===== src/rtl/ws2812_pixel_tx.sv =====
// ws2812_pixel_tx: WS2812 pixel serializer with per-bit pulse timing, inter-pixel gap timeout and frame latch; `WS2812_GRB_ORDER_EN swaps the upper two bytes before shifting
module ws2812_pixel_tx #(
   parameter int T1H            = 40,
   parameter int T1L            = 20,
   parameter int T0H            = 20,
   parameter int T0L            = 40,
   parameter int T_RESET        = 2500,
   parameter int BITS_PER_PIXEL = 24,
   parameter int NUM_PIXELS     = 8
) (
   input  logic                      Clock_50,
   input  logic                      Reset,
   input  logic [BITS_PER_PIXEL-1:0] pixel_data,
   input  logic                      pixel_valid,
   output logic                      pixel_ready,
   output logic                      out,
   output logic                      busy,
   output logic                      frame_done,
   output logic                      underrun
);
   localparam int BPP     = BITS_PER_PIXEL;
   localparam int T1      = T1H + T1L;
   localparam int T0      = T0H + T0L;
   localparam int MAX_BIT = (T1 > T0) ? T1 : T0;
   localparam int MAX_T   = (T_RESET > MAX_BIT) ? T_RESET : MAX_BIT;
   localparam int CW      = $clog2(MAX_T + 1);
   localparam int IW      = $clog2(NUM_PIXELS + 1);
   localparam int BW      = $clog2(BPP);

   localparam logic [CW-1:0] C1H   = CW'(T1H - 1);
   localparam logic [CW-1:0] C1L   = CW'(T1L - 1);
   localparam logic [CW-1:0] C0H   = CW'(T0H - 1);
   localparam logic [CW-1:0] C0L   = CW'(T0L - 1);
   localparam logic [CW-1:0] CRST  = CW'(T_RESET - 1);
   localparam logic [IW-1:0] LAST_IDX = IW'(NUM_PIXELS - 1);
   localparam logic [BW-1:0] MSB_BIT  = BW'(BPP - 1);

   typedef enum logic [2:0] {IDLE, HIGH, LOW, GAP, LATCH} state_t;

   state_t          state_q, state_d;
   logic [CW-1:0]   cnt_q, cnt_d;
   logic [BPP-1:0]  sh_q, sh_d;
   logic [BW-1:0]   bit_q, bit_d;
   logic [IW-1:0]   idx_q, idx_d;
   logic            flag_q, flag_d;
   logic            out_q, out_d;
   logic            done_q, done_d;
   logic            und_q, und_d;
   logic [BPP-1:0]  load_w;
   logic            last_low;
   logic            acc;

`ifdef WS2812_GRB_ORDER_EN
   assign load_w = {pixel_data[BPP-9:BPP-16], pixel_data[BPP-1:BPP-8], pixel_data[BPP-17:0]};
`else
   assign load_w = pixel_data;
`endif

   assign last_low    = (state_q == LOW) && (cnt_q == '0);
   assign pixel_ready = (state_q == IDLE) || (state_q == GAP) ||
                        (last_low && (bit_q == '0) && (idx_q != LAST_IDX));
   assign acc         = pixel_valid && pixel_ready;
   assign busy        = (state_q != IDLE);
   assign out         = out_q;
   assign frame_done  = done_q;
   assign underrun    = und_q;

   // state register; reset parks the line low in a full latch period
   always_ff @(posedge Clock_50) begin
      if (Reset) begin
         state_q <= LATCH;
         cnt_q   <= CRST;
         sh_q    <= '0;
         bit_q   <= '0;
         idx_q   <= '0;
         flag_q  <= 1'b0;
         out_q   <= 1'b0;
         done_q  <= 1'b0;
         und_q   <= 1'b0;
      end else begin
         state_q <= state_d;
         cnt_q   <= cnt_d;
         sh_q    <= sh_d;
         bit_q   <= bit_d;
         idx_q   <= idx_d;
         flag_q  <= flag_d;
         out_q   <= out_d;
         done_q  <= done_d;
         und_q   <= und_d;
      end
   end

   // next state: acceptance restarts HIGH at the MSB, otherwise count down the current phase
   always_comb begin
      state_d = state_q;
      cnt_d   = cnt_q;
      sh_d    = sh_q;
      bit_d   = bit_q;
      idx_d   = idx_q;
      flag_d  = flag_q;
      out_d   = out_q;
      done_d  = 1'b0;
      und_d   = 1'b0;
      if (acc) begin
         state_d = HIGH;
         out_d   = 1'b1;
         sh_d    = load_w;
         bit_d   = MSB_BIT;
         cnt_d   = load_w[BPP-1] ? C1H : C0H;
         idx_d   = (state_q == IDLE) ? '0 : idx_q + IW'(1);
      end else begin
         case (state_q)
            HIGH: begin
               if (cnt_q == '0) begin
                  out_d   = 1'b0;
                  state_d = LOW;
                  cnt_d   = sh_q[BPP-1] ? C1L : C0L;
               end else begin
                  cnt_d = cnt_q - CW'(1);
               end
            end
            LOW: begin
               if (cnt_q != '0) begin
                  cnt_d = cnt_q - CW'(1);
               end else if (bit_q != '0) begin
                  sh_d    = sh_q << 1;
                  bit_d   = bit_q - BW'(1);
                  out_d   = 1'b1;
                  state_d = HIGH;
                  cnt_d   = sh_q[BPP-2] ? C1H : C0H;
               end else if (idx_q != LAST_IDX) begin
                  state_d = GAP;
                  cnt_d   = CRST;
               end else begin
                  state_d = LATCH;
                  cnt_d   = CRST;
                  flag_d  = 1'b1;
               end
            end
            GAP: begin
               if (cnt_q == '0) begin
                  und_d   = 1'b1;
                  idx_d   = '0;
                  state_d = IDLE;
               end else begin
                  cnt_d = cnt_q - CW'(1);
               end
            end
            LATCH: begin
               if (cnt_q == '0) begin
                  done_d  = flag_q;
                  flag_d  = 1'b0;
                  idx_d   = '0;
                  state_d = IDLE;
               end else begin
                  cnt_d = cnt_q - CW'(1);
               end
            end
            default: begin
               idx_d = '0;
               out_d = 1'b0;
            end
         endcase
      end
   end
endmodule

===== config.mk =====
export PLATFORM = asap7
export DESIGN_NAME = ws2812_pixel_tx
export DESIGN_NICKNAME = d
export VERILOG_FILES = /design/src/rtl/ws2812_pixel_tx.sv
export SDC_FILE = /design/constraint.sdc
export NUM_CORES = 1
export LEC_CHECK = 0
export BUFFER_PORTS_ARGS = -buffer_cell BUFx2_ASAP7_75t_R
export CORE_UTILIZATION = 30
export CORNER = BC
export DETAILED_ROUTE_END_ITERATION = 7
export GPL_TIMING_DRIVEN = 0
export PLACE_DENSITY = 0.53
export SKIP_CTS_REPAIR_TIMING = 1
export SLEW_MARGIN = 20
export SYNTH_ARGS = -nofsm -noshare
export SYNTH_HDL_FRONTEND = slang
export SYNTH_SLANG_ARGS = --single-unit
export TNS_END_PERCENT = 20

===== constraint.sdc =====
# times in ps, capacitances in fF
create_clock -name Clock_50 -period 620 [get_ports Clock_50]
set_input_delay 93 -clock Clock_50 [delete_from_list [all_inputs] [get_ports Clock_50]]
set_output_delay 93 -clock Clock_50 [all_outputs]
set_load 10 [all_outputs]

### After elaboration in Yosys (flattened, before gate mapping)

Index checks and enable logic that the tools add are counted.

* register bits: 52
* output and inout port bits: 5

* reduce and logical (&&, ||, !) cells: 30
* bitwise logic cells: 5
* multiplexer cells: 38
* $add $sub $neg: 3
* eq/ne operators: 19

Operators by type and width (count)
* two-way mux 24 bit: 4
* two-way mux 12 bit: 5
* one-hot mux 12 bit (3 select lines): 1
* two-way mux 5 bit: 4
* two-way mux 3 bit: 6
* two-way mux 6 bit: 3
* logical NOT 12 bit: 1
* two-way mux 4 bit: 3
* != test 2 bit, second input constant: 6
* AND reduction 4 bit: 3
* nonzero test 12 bit: 1
* subtractor 12 x 1 -> 12 bit, second input constant: 1
* != test 3 bit, second input constant: 3
* one-hot mux 3 bit (3 select lines): 1
* two-way mux 1 bit: 8
* one-hot mux 4 bit (2 select lines): 1
* == test 3 x 2 -> 1 bit, second input constant: 2
* != test 2 x 1 -> 1 bit, second input constant: 3
* AND reduction 3 bit: 2
* AND reduction 6 bit: 1
* nonzero test 2 bit: 3
* nonzero test 3 bit: 2
* OR reduction 2 bit: 3
* logical NOT 5 bit: 1
* other kinds (18): 27

### Depth between registers and ports, before layout

Gate-level depths: netlist (run 1).

* word-level depth: 8
* mapped depth: 9
* depth with buffers taken out: 6

### Worst setup path before layout (run 1)

OpenSTA, ideal clock, no wires.

* path type: reg2out
* from: register bit_q[0]
* to: output pixel_ready
* cell stages (with the launch flop): 5
* path slack: 376.8 ps
* path buffers: 1
* data arrival time: 150.2 ps
* cells stage by stage: DFFHQNx1 > AND5x2 > AND4x1 > AO32x1 > BUFx3

* word-level cells in the longest chain between the ends: 4

RTL lines
* start, declared: RTL line 43 `logic [BW-1:0] bit_q, bit_d;`
* start signal, assigned: RTL line 84 `bit_q <= bit_d;`
* logical NOT 5 bit: RTL line 61 `(last_low && (bit_q == '0) && (idx_q != LAST_IDX));`
* logical AND 1 bit (2 in a row): RTL line 61
* logical OR 1 bit: RTL line 60 `assign pixel_ready = (state_q == IDLE) || (state_q == GAP) ||`
* end, declared: RTL line 15 `output logic pixel_ready,`

No other way between the ends.

### Final worst setup path (run 1)

Ends and elaborated chain as after synthesis.

==> results.md, run 1 <==
* Outcome: finished clean
* Max-Slew Margin vs Limit at 0.811
* Hold Startpoint: flag_q
* Max Clk Rate at about 3100 MHz
* VDD IR max at 1.02 mV
* Top-area cell type share of the netlist area at 0.345
* Number of global-route vias before repair at ~3,100
* Pwr Density at 4420 nW/µm²
* Largest cells by area after synthesis: DFFHQNx1 35%, OA21x2 6.7%, NAND2x1 6.6%
* FF-to-FF path depth at 8
* Sequential area share after synthesis at 0.345
* Post-layout min period at ~320 ps
* Yosys top cell by area: DFFHQNx1
* Total number of vias at 3,260
* Nets at 421
* Register-to-register setup slack at between 300 and 400 ps
* Syn Std Cell Area at 43.9 µm²
* Final Hold Vio Count at 0
* Biggest cell delay along the critical path at about 56 ps
* CP Capture Type: primary output
* Port Buffers at 31
* #FFs+latches synth at 52
* WP data required at about 530 ps
* CTS max path bufs at 2
* Wl on M2 at 417 µm
* IO Pins at 32
* Worst Hold Depth at 2
* LEAKAGE at approximately 34 nW
* CTS root buffer: BUFx4
* Setup slack after layout at approximately 300 ps
* Antenna diodes at 0
* Peak fanout along the critical path at 6
* TritonCTS Buffers at 5
* Post-Synthesis Cells at 356
* M3 Wirelength at approximately 450 µm
* Post-route DRC at 0
* MaxCap Viol Count at 0
* Crit share post-route at 0.517
* Starting DRC count in detailed routing at 65
* Crit path cell chain: AND5x2 -> AND4x1 -> AO32x1 -> BUFx3 -> BUFx2
* Chip Width at ~14 µm
* Yosys warns at 1
* Syn avg cell area at roughly 0.12 µm²
* CTS tree: built
* Largest net degree at the start of global routing at 16
* Clk slew on worst S/H paths at 23 ps
* GP Congestion at between 0.5 and 0.6
* First-pass GRT wire length at 1.50 mm
* Max-slew violation count at 0
* Area of the core at 143 µm²
* Cell count along the critical path at 5
* CP Launch Type: flop
* Clock skew at 3.35 ps
* Routed Antenna Nets at 0
* Crit-path slowest cell: DFFHQNx1
* M4 WL at between 50 and 60 µm
* Gr ovfl total at 0
* WL/cell at approximately 2 µm
* CP top delay family: simple AND/OR/NAND/NOR gates
* Crit path kind: flop to primary output
* Area growth syn-to-layout at 13.0%
* Clock Latency Late Sink at 46 ps
* Worst Tran Pin Value at 60.3 ps
* Starting Density at 0.307
* GR Util All Layers at 0.0599
* Worst hold path type: flop to flop
* CP arrival at 228 ps
* Distinct cells, synth at 32
* Die area at 199 µm²
* Setup slack at placement at approximately 350 ps
* H-tree lvl count at 2
* Vias/cell at 6.75
* First-pass DRT Iterations at 4
* DR top layer: M5
* Ratio of cells with drive above 1 in the final layout at 0.408
* Die height at roughly 14 µm
* Setup violators final at 0
* CP Buf/Inv Count at 2
* Hold path endpoint: frame_done
* # rows at 44
* Post-DP HPWL at 671 µm
* Sink Count at between 50 and 60
* Setup TNS after final layout at 0 ps
* Post-synthesis net count at 383
* RSZ-0062 raised after global routing: false
* R2R Path Start: cnt_q[4]
* Worst R2R End: sh_q[14]
* DRT Wirelength at 945 µm
-- placed cells by master (no fill, tap or decap), types with 12 or more instances in the layout --
cell	n
AOI21x1	12
INVx1	42
OA211x2	24
AND2x2	28
BUFx2	47
NAND2x1	33
OA21x2	29
OR3x1	20
AND3x1	20
DFFHQNx1	52
-- cell type report --
cell class,instances,area [µm²]
Fill cell,709,93.4
Tap cell,88,2.57
Sequential cell,52,15.2
Inverter,42,1.84
Multi-Input combinational cell,240,25.2
Clock buffer,7,0.816
Timing Repair Buffer,31,2.26
Clock inverter,1,0.0729
Buffer,22,1.76
-- synth_stat cells --
| cell | n |
|---|---|
| AO32x1 | 3 |
| AOI21x1 | 12 |
| XOR2x2 | 4 |
| NAND2x1 | 33 |
| AOI221x1 | 1 |
| OA21x2 | 29 |
| AND5x1 | 2 |
| AND3x4 | 1 |
| AND4x1 | 11 |
| OR3x1 | 20 |
| NOR2x1 | 10 |
| AO33x2 | 1 |
| AO21x1 | 8 |
| INVx1 | 42 |
| XNOR2x2 | 4 |
| OR2x2 | 6 |
| OAI21x1 | 6 |
| OR4x1 | 1 |
| AOI211x1 | 4 |
| OA33x2 | 1 |
| AND5x2 | 2 |
| AO221x1 | 5 |
| AND3x1 | 20 |
| OA211x2 | 24 |
| OR5x1 | 1 |
| NAND3x1 | 2 |
| AND2x2 | 28 |
| AO22x1 | 1 |
| BUFx3 | 6 |
| DFFHQNx1 | 52 |
| BUFx6f | 1 |
| BUFx2 | 15 |
-- worst max path at each step --
stage / startpoint / end / slack [ps]
finish: bit_q[0] / pixel_ready / 299
global route: cnt_q[8] / pixel_ready / 294
CTS: cnt_q[8] / pixel_ready / 300
detailed placement: cnt_q[8] / pixel_ready / 352
global placement: bit_q[0] / pixel_ready / 352
floorplan: bit_q[0] / pixel_ready / 377
-- routing by layer --
layer  GRT usage  vias up
M1             -     1309
M2         0.143     1799
M3         0.114      128
M4        0.0164       24
M5        0.0180        0
M6             0        0
M7             0        -
-- sequential cells by signal, indices dropped and copies added (netlist names) --
register    flops
idx_q           4
bit_q           5
frame_done      1
cnt_q          12
sh_q           24
flag_q          1
out             1
state_q         3
underrun        1
-- cells by family (layout without fill, tap and decap cells) --
group,Yosys count,in the layout,share of synthesized area
compound gates,95,95,0.250
xor+xnor,8,8,0.0292
buf+inv,64,103,0.0820
flops,52,52,0.345
simple gates,137,137,0.294
-- per-stage QoR --
step	cell area (µm²)	total power, mW	instances	utilization	hold slack [ps]
3_3_place_gp	48.8	0.148	475	0.341	42.4
6_report	49.6	0.219	483	0.347	42.3
4_1_cts	49.6	0.222	483	0.347	42.6
3_5_place_dp	48.8	0.149	475	0.341	42.3
5_1_grt	49.6	0.225	483	0.347	44.7
2_1_floorplan	43.9	0.143	356	-	41.5
-- where the power goes --
part / switching, mW / internal [mW]
combinational: 0.00699 / 0.00723
sequential: 0.00191 / 0.127
clock: 0.0425 / 0.0333
total: 0.0514 / 0.168
-- worst min-delay path, delay by kind of cell, from the launching register on --
| family | cells | cell delay [ps] |
|---|---|---|
| buf+inv | 1 | 8 |
| flops | 1 | 36 |
| simple gates | 1 | 12 |
Note: power is estimated with default switching activity, not from simulation.
==> inputs of run 2 (changes only) <==
--- a/config.mk
+++ b/config.mk
@@ -5,6 +5,7 @@
 export SDC_FILE = /design/constraint.sdc
 export NUM_CORES = 1
 export LEC_CHECK = 0
+export ABC_AREA = 1
 export BUFFER_PORTS_ARGS = -buffer_cell BUFx2_ASAP7_75t_R
 export CORE_UTILIZATION = 30
 export CORNER = BC
==> constraint.sdc (replaced) <==
# times in ps, capacitances in fF
create_clock -name Clock_50 -period 330 [get_ports Clock_50]
set_input_delay 49.5 -clock Clock_50 [delete_from_list [all_inputs] [get_ports Clock_50]]
set_output_delay 49.5 -clock Clock_50 [all_outputs]
set_load 10 [all_outputs]
==> results.md, run 2 <==
* Outcome: finished clean
* M4 WL at 58 µm (+5.5%)
* Max FFs per register at 24 (unchanged)
* Post-DP HPWL at 738 µm (+9.9%)
* Post-layout util at 0.345 (-0.00197)
* Area growth syn-to-layout at 11.6%
* Hold Startpoint: pixel_data[16]
* Starting DRC count in detailed routing at 62 (-4.6%)
* Final Hold Vio Count at 0 (unchanged)
* Pwr Density at 7770 nW/µm² (+76%)
* Nets at 449 (+6.7%)
* Post-synthesis net count at 412 (+7.6%)
* VDD IR max at 2.37 mV (+130%)
* Total number of vias at 3,335 (+2.3%)
* Distinct cells, synth at 31 (-3.1%)
* Compound-Gate Fraction of Synth Area at 0.296 (+0.0461)
* Worst Tran Pin Value at 95.9 ps (+35.6 ps)
* Sequential area share after synthesis at 0.311 (-0.0339)
* CP Capture Type: primary output
* R2R Path Start: cnt_q[1]
* Wl on M2 at 422 µm (+1.2%)
* Sink Count at 52 (unchanged)
* Number of global-route vias before repair at 3,197 (+3.0%)
* Largest net degree at the start of global routing at 17 (+1)
* Largest regs: sh_q: 24 flops, cnt_q: 12 flops, bit_q: 5 flops
* TritonCTS Buffers at 5 (unchanged)
* DRT Wirelength at 964 µm (+2.0%)
* WP data required at 281 ps (-246 ps)
* Chip Width at 14.7 µm (+4.6%)
* WL/cell at 1.87 µm (-4.3%)
* Die area at 217 µm² (+9.3%)
* Starting Density at 0.309 (+0.00199)
* Top-count cell post-synth: DFFHQNx1
* Adder-cell share of the synthesized area at 0 (unchanged)
* #FFs+latches synth at 52 (unchanged)
* CTS root buffer: BUFx4
* Crit path kind: flop to primary output
* Simple-gate share of the synthesized area at 0.274 (-0.0196)
* Die height at 14.7 µm (+4.6%)
* Yosys top cell by area: DFFHQNx1
* Clock skew at 2.98 ps (-0.369 ps)
* RSZ-0062 raised after global routing: false
* Commonest non-fill, non-tap cell in the layout: DFFHQNx1
* Crit share post-route at 0.892
* Peak fanout along the critical path at 6 (unchanged)
* Most frequent cells in the layout: 52 x DFFHQNx1, 46 x AOI21x1, 41 x BUFx2, 39 x INVx1, 38 x NAND2x1
* Clk slew on worst S/H paths at 23 ps (about the same)
* Setup violators final at 0 (unchanged)
* Worst R2R End: sh_q[10]
* Worst Hold Depth at 3 (+1)
* Port Buffers at 30 (-3.2%)
* FF-to-FF path depth at 11 (+3)
* Setup TNS after final layout at 0 ps (unchanged)
* Post-layout min period at 294 ps
* CTS max path bufs at 2 (unchanged)
* GR Util All Layers at 0.0558 (-0.00416)
* Area of the core at 158 µm² (+10%)
* # rows at 46 (+4.5%)
* GP Congestion at 0.569 (+4.1%)
* Vias/cell at 6.48 (-4.1%)
* Biggest register: sh_q
* Hold slack at 15.5 ps (-26.8 ps)
* Antenna diodes at 0 (unchanged)
* Most common library cells after synthesis: 52 x DFFHQNx1, 46 x AOI21x1, 39 x INVx1
* Post-route DRC at 0 (unchanged)
* First-pass GRT wire length at 1.54 mm (+2.7%)
* XOR/XNOR Fraction of Synth Area at 0.0329 (+0.00372)
* Syn avg cell area at 0.127 µm² (+2.5%)
* CP Launch Type: flop
* Routed Antenna Nets at 0 (unchanged)
* Register-to-register setup slack at 61 ps (-311 ps)
* Ratio of cells with drive above 1 in the final layout at 0.293 (-0.114)
* M3 Wirelength at 464 µm (+4.0%)
* CTS tree: built
* Worst hold path type: primary input to flop
* Max-Slew Margin vs Limit at 0.700 (-0.111)
* Clock Latency Late Sink at 45 ps (about the same)
* IO Pins at 32 (unchanged)
* H-tree lvl count at 2 (unchanged)
* Max Clk Rate at about 3400 MHz
* DR top layer: M5
* Post-synth ARST share at 0 (unchanged)
* Gr ovfl total at 0 (unchanged)
* Syn Std Cell Area at 48.7 µm² (+11%)
* Largest cells by area after synthesis: DFFHQNx1 31%, AOI21x1 11%, OAI21x1 8.6%
* Largest family of logic cells by synthesized area: compound AO/OA/AOI/OAI gates
* LEAKAGE at 35.6 nW (+4.6%)
* Top-area cell type share of the netlist area at 0.311 (-0.0339)
* Yosys warns at 1 (unchanged)
* CP arrival at 245 ps (+17 ps)
* Ys flop type: DFFHQNx1
* Max-slew violation count at 0 (unchanged)
* First-pass DRT Iterations at 4 (unchanged)
* Tot Pwr at 0.423 mW (+93%)
* MaxCap Viol Count at 0 (unchanged)
* Hold path endpoint: sh_q[16]
* Post-Synthesis Cells at 385 (+8.1%)
-- run 2: layout make-up --
type | instances | area, µm²
tap | 92 | 2.68
inverter | 41 | 1.92
timing repair buffer | 30 | 2.19
fill | 790 | 103
buffer | 21 | 2.25
sequential | 52 | 15.2
clock inverter | 2 | 0.175
clock buffer | 6 | 0.627
multi-input combinational | 271 | 29.4
-- run 2: how the worst max path moves through the flow --
stage,slack (ps),cells past startpoint,startpoint,endpoint
CTS,37,7,cnt_q[1],pixel_ready
global route,28,7,cnt_q[1],pixel_ready
finish,36,7,cnt_q[1],pixel_ready
global placement,62,11,cnt_q[1],sh_q[6]
floorplan,68,10,cnt_q[1],cnt_q[2]
detailed placement,62,7,state_q[1],underrun
-- run 2: worst max-delay path, cell delays in order, from the launching register on --
cell and delay [ps]:
DFFHQNx1 48, NAND2x2 17, NOR2x2 18, NAND2x2 25
NOR2x2 22, NAND2x2 14, OAI21x1 18, BUFx2 32
-- run 2: cell families after synthesis --
family / after synthesis
AO/OA/AOI/OAI: 129
XOR/XNOR: 10
buffers and inverters: 62
AND/OR/NAND/NOR: 132
flip-flops: 52
-- run 2: per-layer routing --
layer  vias to the layer above  global-route usage
M7                           -                   0
M6                           0                   0
M5                           0              0.0108
M4                          16              0.0157
M3                         116               0.111
M2                        1830               0.132
M1                        1373                   -
-- run 2: report_power, final --
group	switching, mW	internal, mW	leakage [nW]
clock	0.0836	0.0483	0.598
sequential	0.00305	0.239	8.32
combinational	0.0265	0.0218	26.7
-- run 2: per-stage QoR --
step / std cells / setup slack (ps) / area [µm²]
after global placement: 507 / 62.0 / 53.6
final: 515 / 35.8 / 54.4
after CTS: 515 / 36.7 / 54.4
after detailed placement: 507 / 61.7 / 53.6
after global routing: 515 / 28.2 / 54.4
after floorplan: 385 / 67.7 / 48.7
==> inputs of run 3 (changes only) <==
--- a/config.mk
+++ b/config.mk
@@ -6,7 +6,7 @@
 export NUM_CORES = 1
 export LEC_CHECK = 0
 export ABC_AREA = 1
-export BUFFER_PORTS_ARGS = -buffer_cell BUFx2_ASAP7_75t_R
+export BUFFER_PORTS_ARGS = -buffer_cell BUFx4_ASAP7_75t_R
 export CORE_UTILIZATION = 30
 export CORNER = BC
 export DETAILED_ROUTE_END_ITERATION = 7
==> results.md, run 3 (synthesis results as in run 2) <==
* Largest net degree at the start of global routing at 16 (-1)
* GP Congestion at 0.566 (-0.62%)
* Starting DRC count in detailed routing at 46 (-26%)
* Crit share post-route at 0.891 (about the same)
* Clk slew on worst S/H paths at 24 ps (about the same)
* Area growth syn-to-layout at 14.2%
* Multi-input gate area at 29.4 µm² (unchanged)
* Port Buffers at 30 (unchanged)
* Vias/cell at 6.39 (-1.4%)
* Biggest register: sh_q
* Post-route DRC at 0 (unchanged)
* Post-DP HPWL at 734 µm (-0.46%)
* CTS tree: built
* GR Util All Layers at 0.0567 (+0.000902)
* # rows at 46 (unchanged)
* Nets at 449 (unchanged)
* Logic pwr share at 0.111 (-0.003)
* Crit path kind: flop to primary output
* Setup TNS after final layout at 0 ps (unchanged)
* Most frequent cells in the layout: 52 x DFFHQNx1, 46 x AOI21x1, 39 x INVx1, 38 x NAND2x1
* MaxCap Viol Count at 0 (unchanged)
* Max Clk Rate at 3400 MHz (about the same)
* Crit path top cell by count: NAND2x2
* Area of the core at 158 µm² (unchanged)
* TritonCTS Buffers at 5 (unchanged)
* Peak fanout along the critical path at 6 (unchanged)
* Total number of vias at 3,283 (-1.6%)
* VDD IR max at 2.77 mV (+17%)
* Antenna diodes at 0 (unchanged)
* Setup slack at placement at 59.9 ps (-1.83 ps)
* Clock Latency Late Sink at 46 ps (about the same)
* Ratio of cells with drive above 1 in the final layout at 0.291 (-0.00168)
* Int Power at 0.363 mW (+17%)
* Register share of total power at 0.514 (-0.060)
* Biggest cell delay along the critical path at 48 ps (about the same)
* Chip Width at 14.7 µm (unchanged)
* Clock skew at 3.61 ps (+0.633 ps)
* WP data required at 281 ps (about the same)
* Routed Antenna Nets at 0 (unchanged)
* Register Area at 15.2 µm² (unchanged)
* First-pass DRT Iterations at 3 (-1)
* CTS root buffer: BUFx4
* Clock share of power at 0.375 (+0.063)
* Post-layout min period at 294 ps (-0.129 ps)
* Max-slew violation count at 0 (unchanged)
* CP Launch Type: flop
* Largest regs: sh_q: 24 flops, cnt_q: 12 flops, bit_q: 5 flops
* Commonest non-fill, non-tap cell in the layout: DFFHQNx1
* Crit path cell chain: NAND2x2 -> NOR2x2 -> NAND2x2 -> NOR2x2 -> NAND2x2 -> OAI21x1 -> BUFx4
* Switching Fraction at 0.231 (-0.0364)
* DRT Wirelength at 950 µm (-1.5%)
* LEAKAGE at 37.2 nW (+4.3%)
* Gr ovfl total at 0 (unchanged)
* CP arrival at 245 ps (about the same)
* CP Capture Type: primary output
* Sink Count at 52 (unchanged)
* Outcome: finished clean
* Starting Density at 0.309 (unchanged)
* Max FFs per register at 24 (unchanged)
* Die area at 217 µm² (unchanged)
* H-tree lvl count at 2 (unchanged)
* Final Hold Vio Count at 0 (unchanged)
* Pwr Density at 8480 nW/µm² (+9.0%)
* Max-Slew Margin vs Limit at 0.706 (+0.00581)
* Crit-path slowest cell: DFFHQNx1
* First-pass GRT wire length at 1.57 mm (+1.9%)
* Psw at 0.109 mW (-3.6%)
* CTS max path bufs at 2 (unchanged)
* Worst Tran Pin Value at 94.1 ps (-1.86 ps)
* Setup violators final at 0 (unchanged)
* WL/cell at 1.85 µm (-1.3%)
* Die height at 14.7 µm (unchanged)
* Setup slack after layout at 35.9 ps (+0.129 ps)
* RSZ-0062 raised after global routing: false
* IO Pins at 32 (unchanged)
* Worst hold path type: primary input to flop
* Filler cells at 794 (+0.51%)
* Number of global-route vias before repair at 3,230 (+1.0%)
[run 3: through the flow]
stage / area [µm²] / instances / utilization / power, mW / hold WS [ps]
floorplan: 48.7 / 385 / - / 0.289 / 40.4
CTS: 55.6 / 514 / 0.353 / 0.476 / 19.9
detailed placement: 54.5 / 507 / 0.346 / 0.305 / 42.1
global route: 55.6 / 514 / 0.353 / 0.484 / 16.9
finish: 55.6 / 514 / 0.353 / 0.472 / 19.8
global placement: 54.5 / 507 / 0.346 / 0.305 / 42.2
[run 3: layout make-up]
type / instances / area share
multi-input combinational: 271 / 0.528
sequential: 52 / 0.273
timing repair buffer: 30 / 0.0550
tap: 92 / 0.0482
buffer: 21 / 0.0404
inverter: 41 / 0.0346
clock buffer: 7 / 0.0212
[run 3: worst paths after layout]
| path | start | end | slack [ps] | depth (start not counted) |
|---|---|---|---|---|
| worst max-delay path | cnt_q[1] | pixel_ready | 36 | 7 |
| worst min-delay path | pixel_data[20] | sh_q[20] | 20 | 3 |
| worst max register to register | cnt_q[1] | bit_q[1] | 61 | 11 |
| worst min register to register | flag_q | flag_q | 43 | 1 |
[run 3: critical path: cells and delay by family, from the launching register on]
family	cells	cell delay, ps
AND/OR/NAND/NOR	5	95
flip-flops	1	48
buffers and inverters	1	34
AO/OA/AOI/OAI	1	19
[run 3: metal layers]
| metal | track usage | wire length [µm] | up-vias |
|---|---|---|---|
| M6 | 0 | 0 | 0 |
| M4 | 0.0161 | 60 | 17 |
| M7 | 0 | 0 | - |
| M1 | - | - | 1372 |
| M5 | 0.0120 | 19 | 0 |
| M3 | 0.108 | 440 | 103 |
| M2 | 0.139 | 429 | 1791 |
[run 3: power groups by stage]
stage	Sequential, mW	Combinational (mW)	Clock (mW)
after floorplan	0.252	0.0365	0
after global placement	0.252	0.0524	0
after detailed placement	0.252	0.0526	0
after CTS	0.243	0.0528	0.180
after global routing	0.243	0.0547	0.186
final	0.242	0.0522	0.177
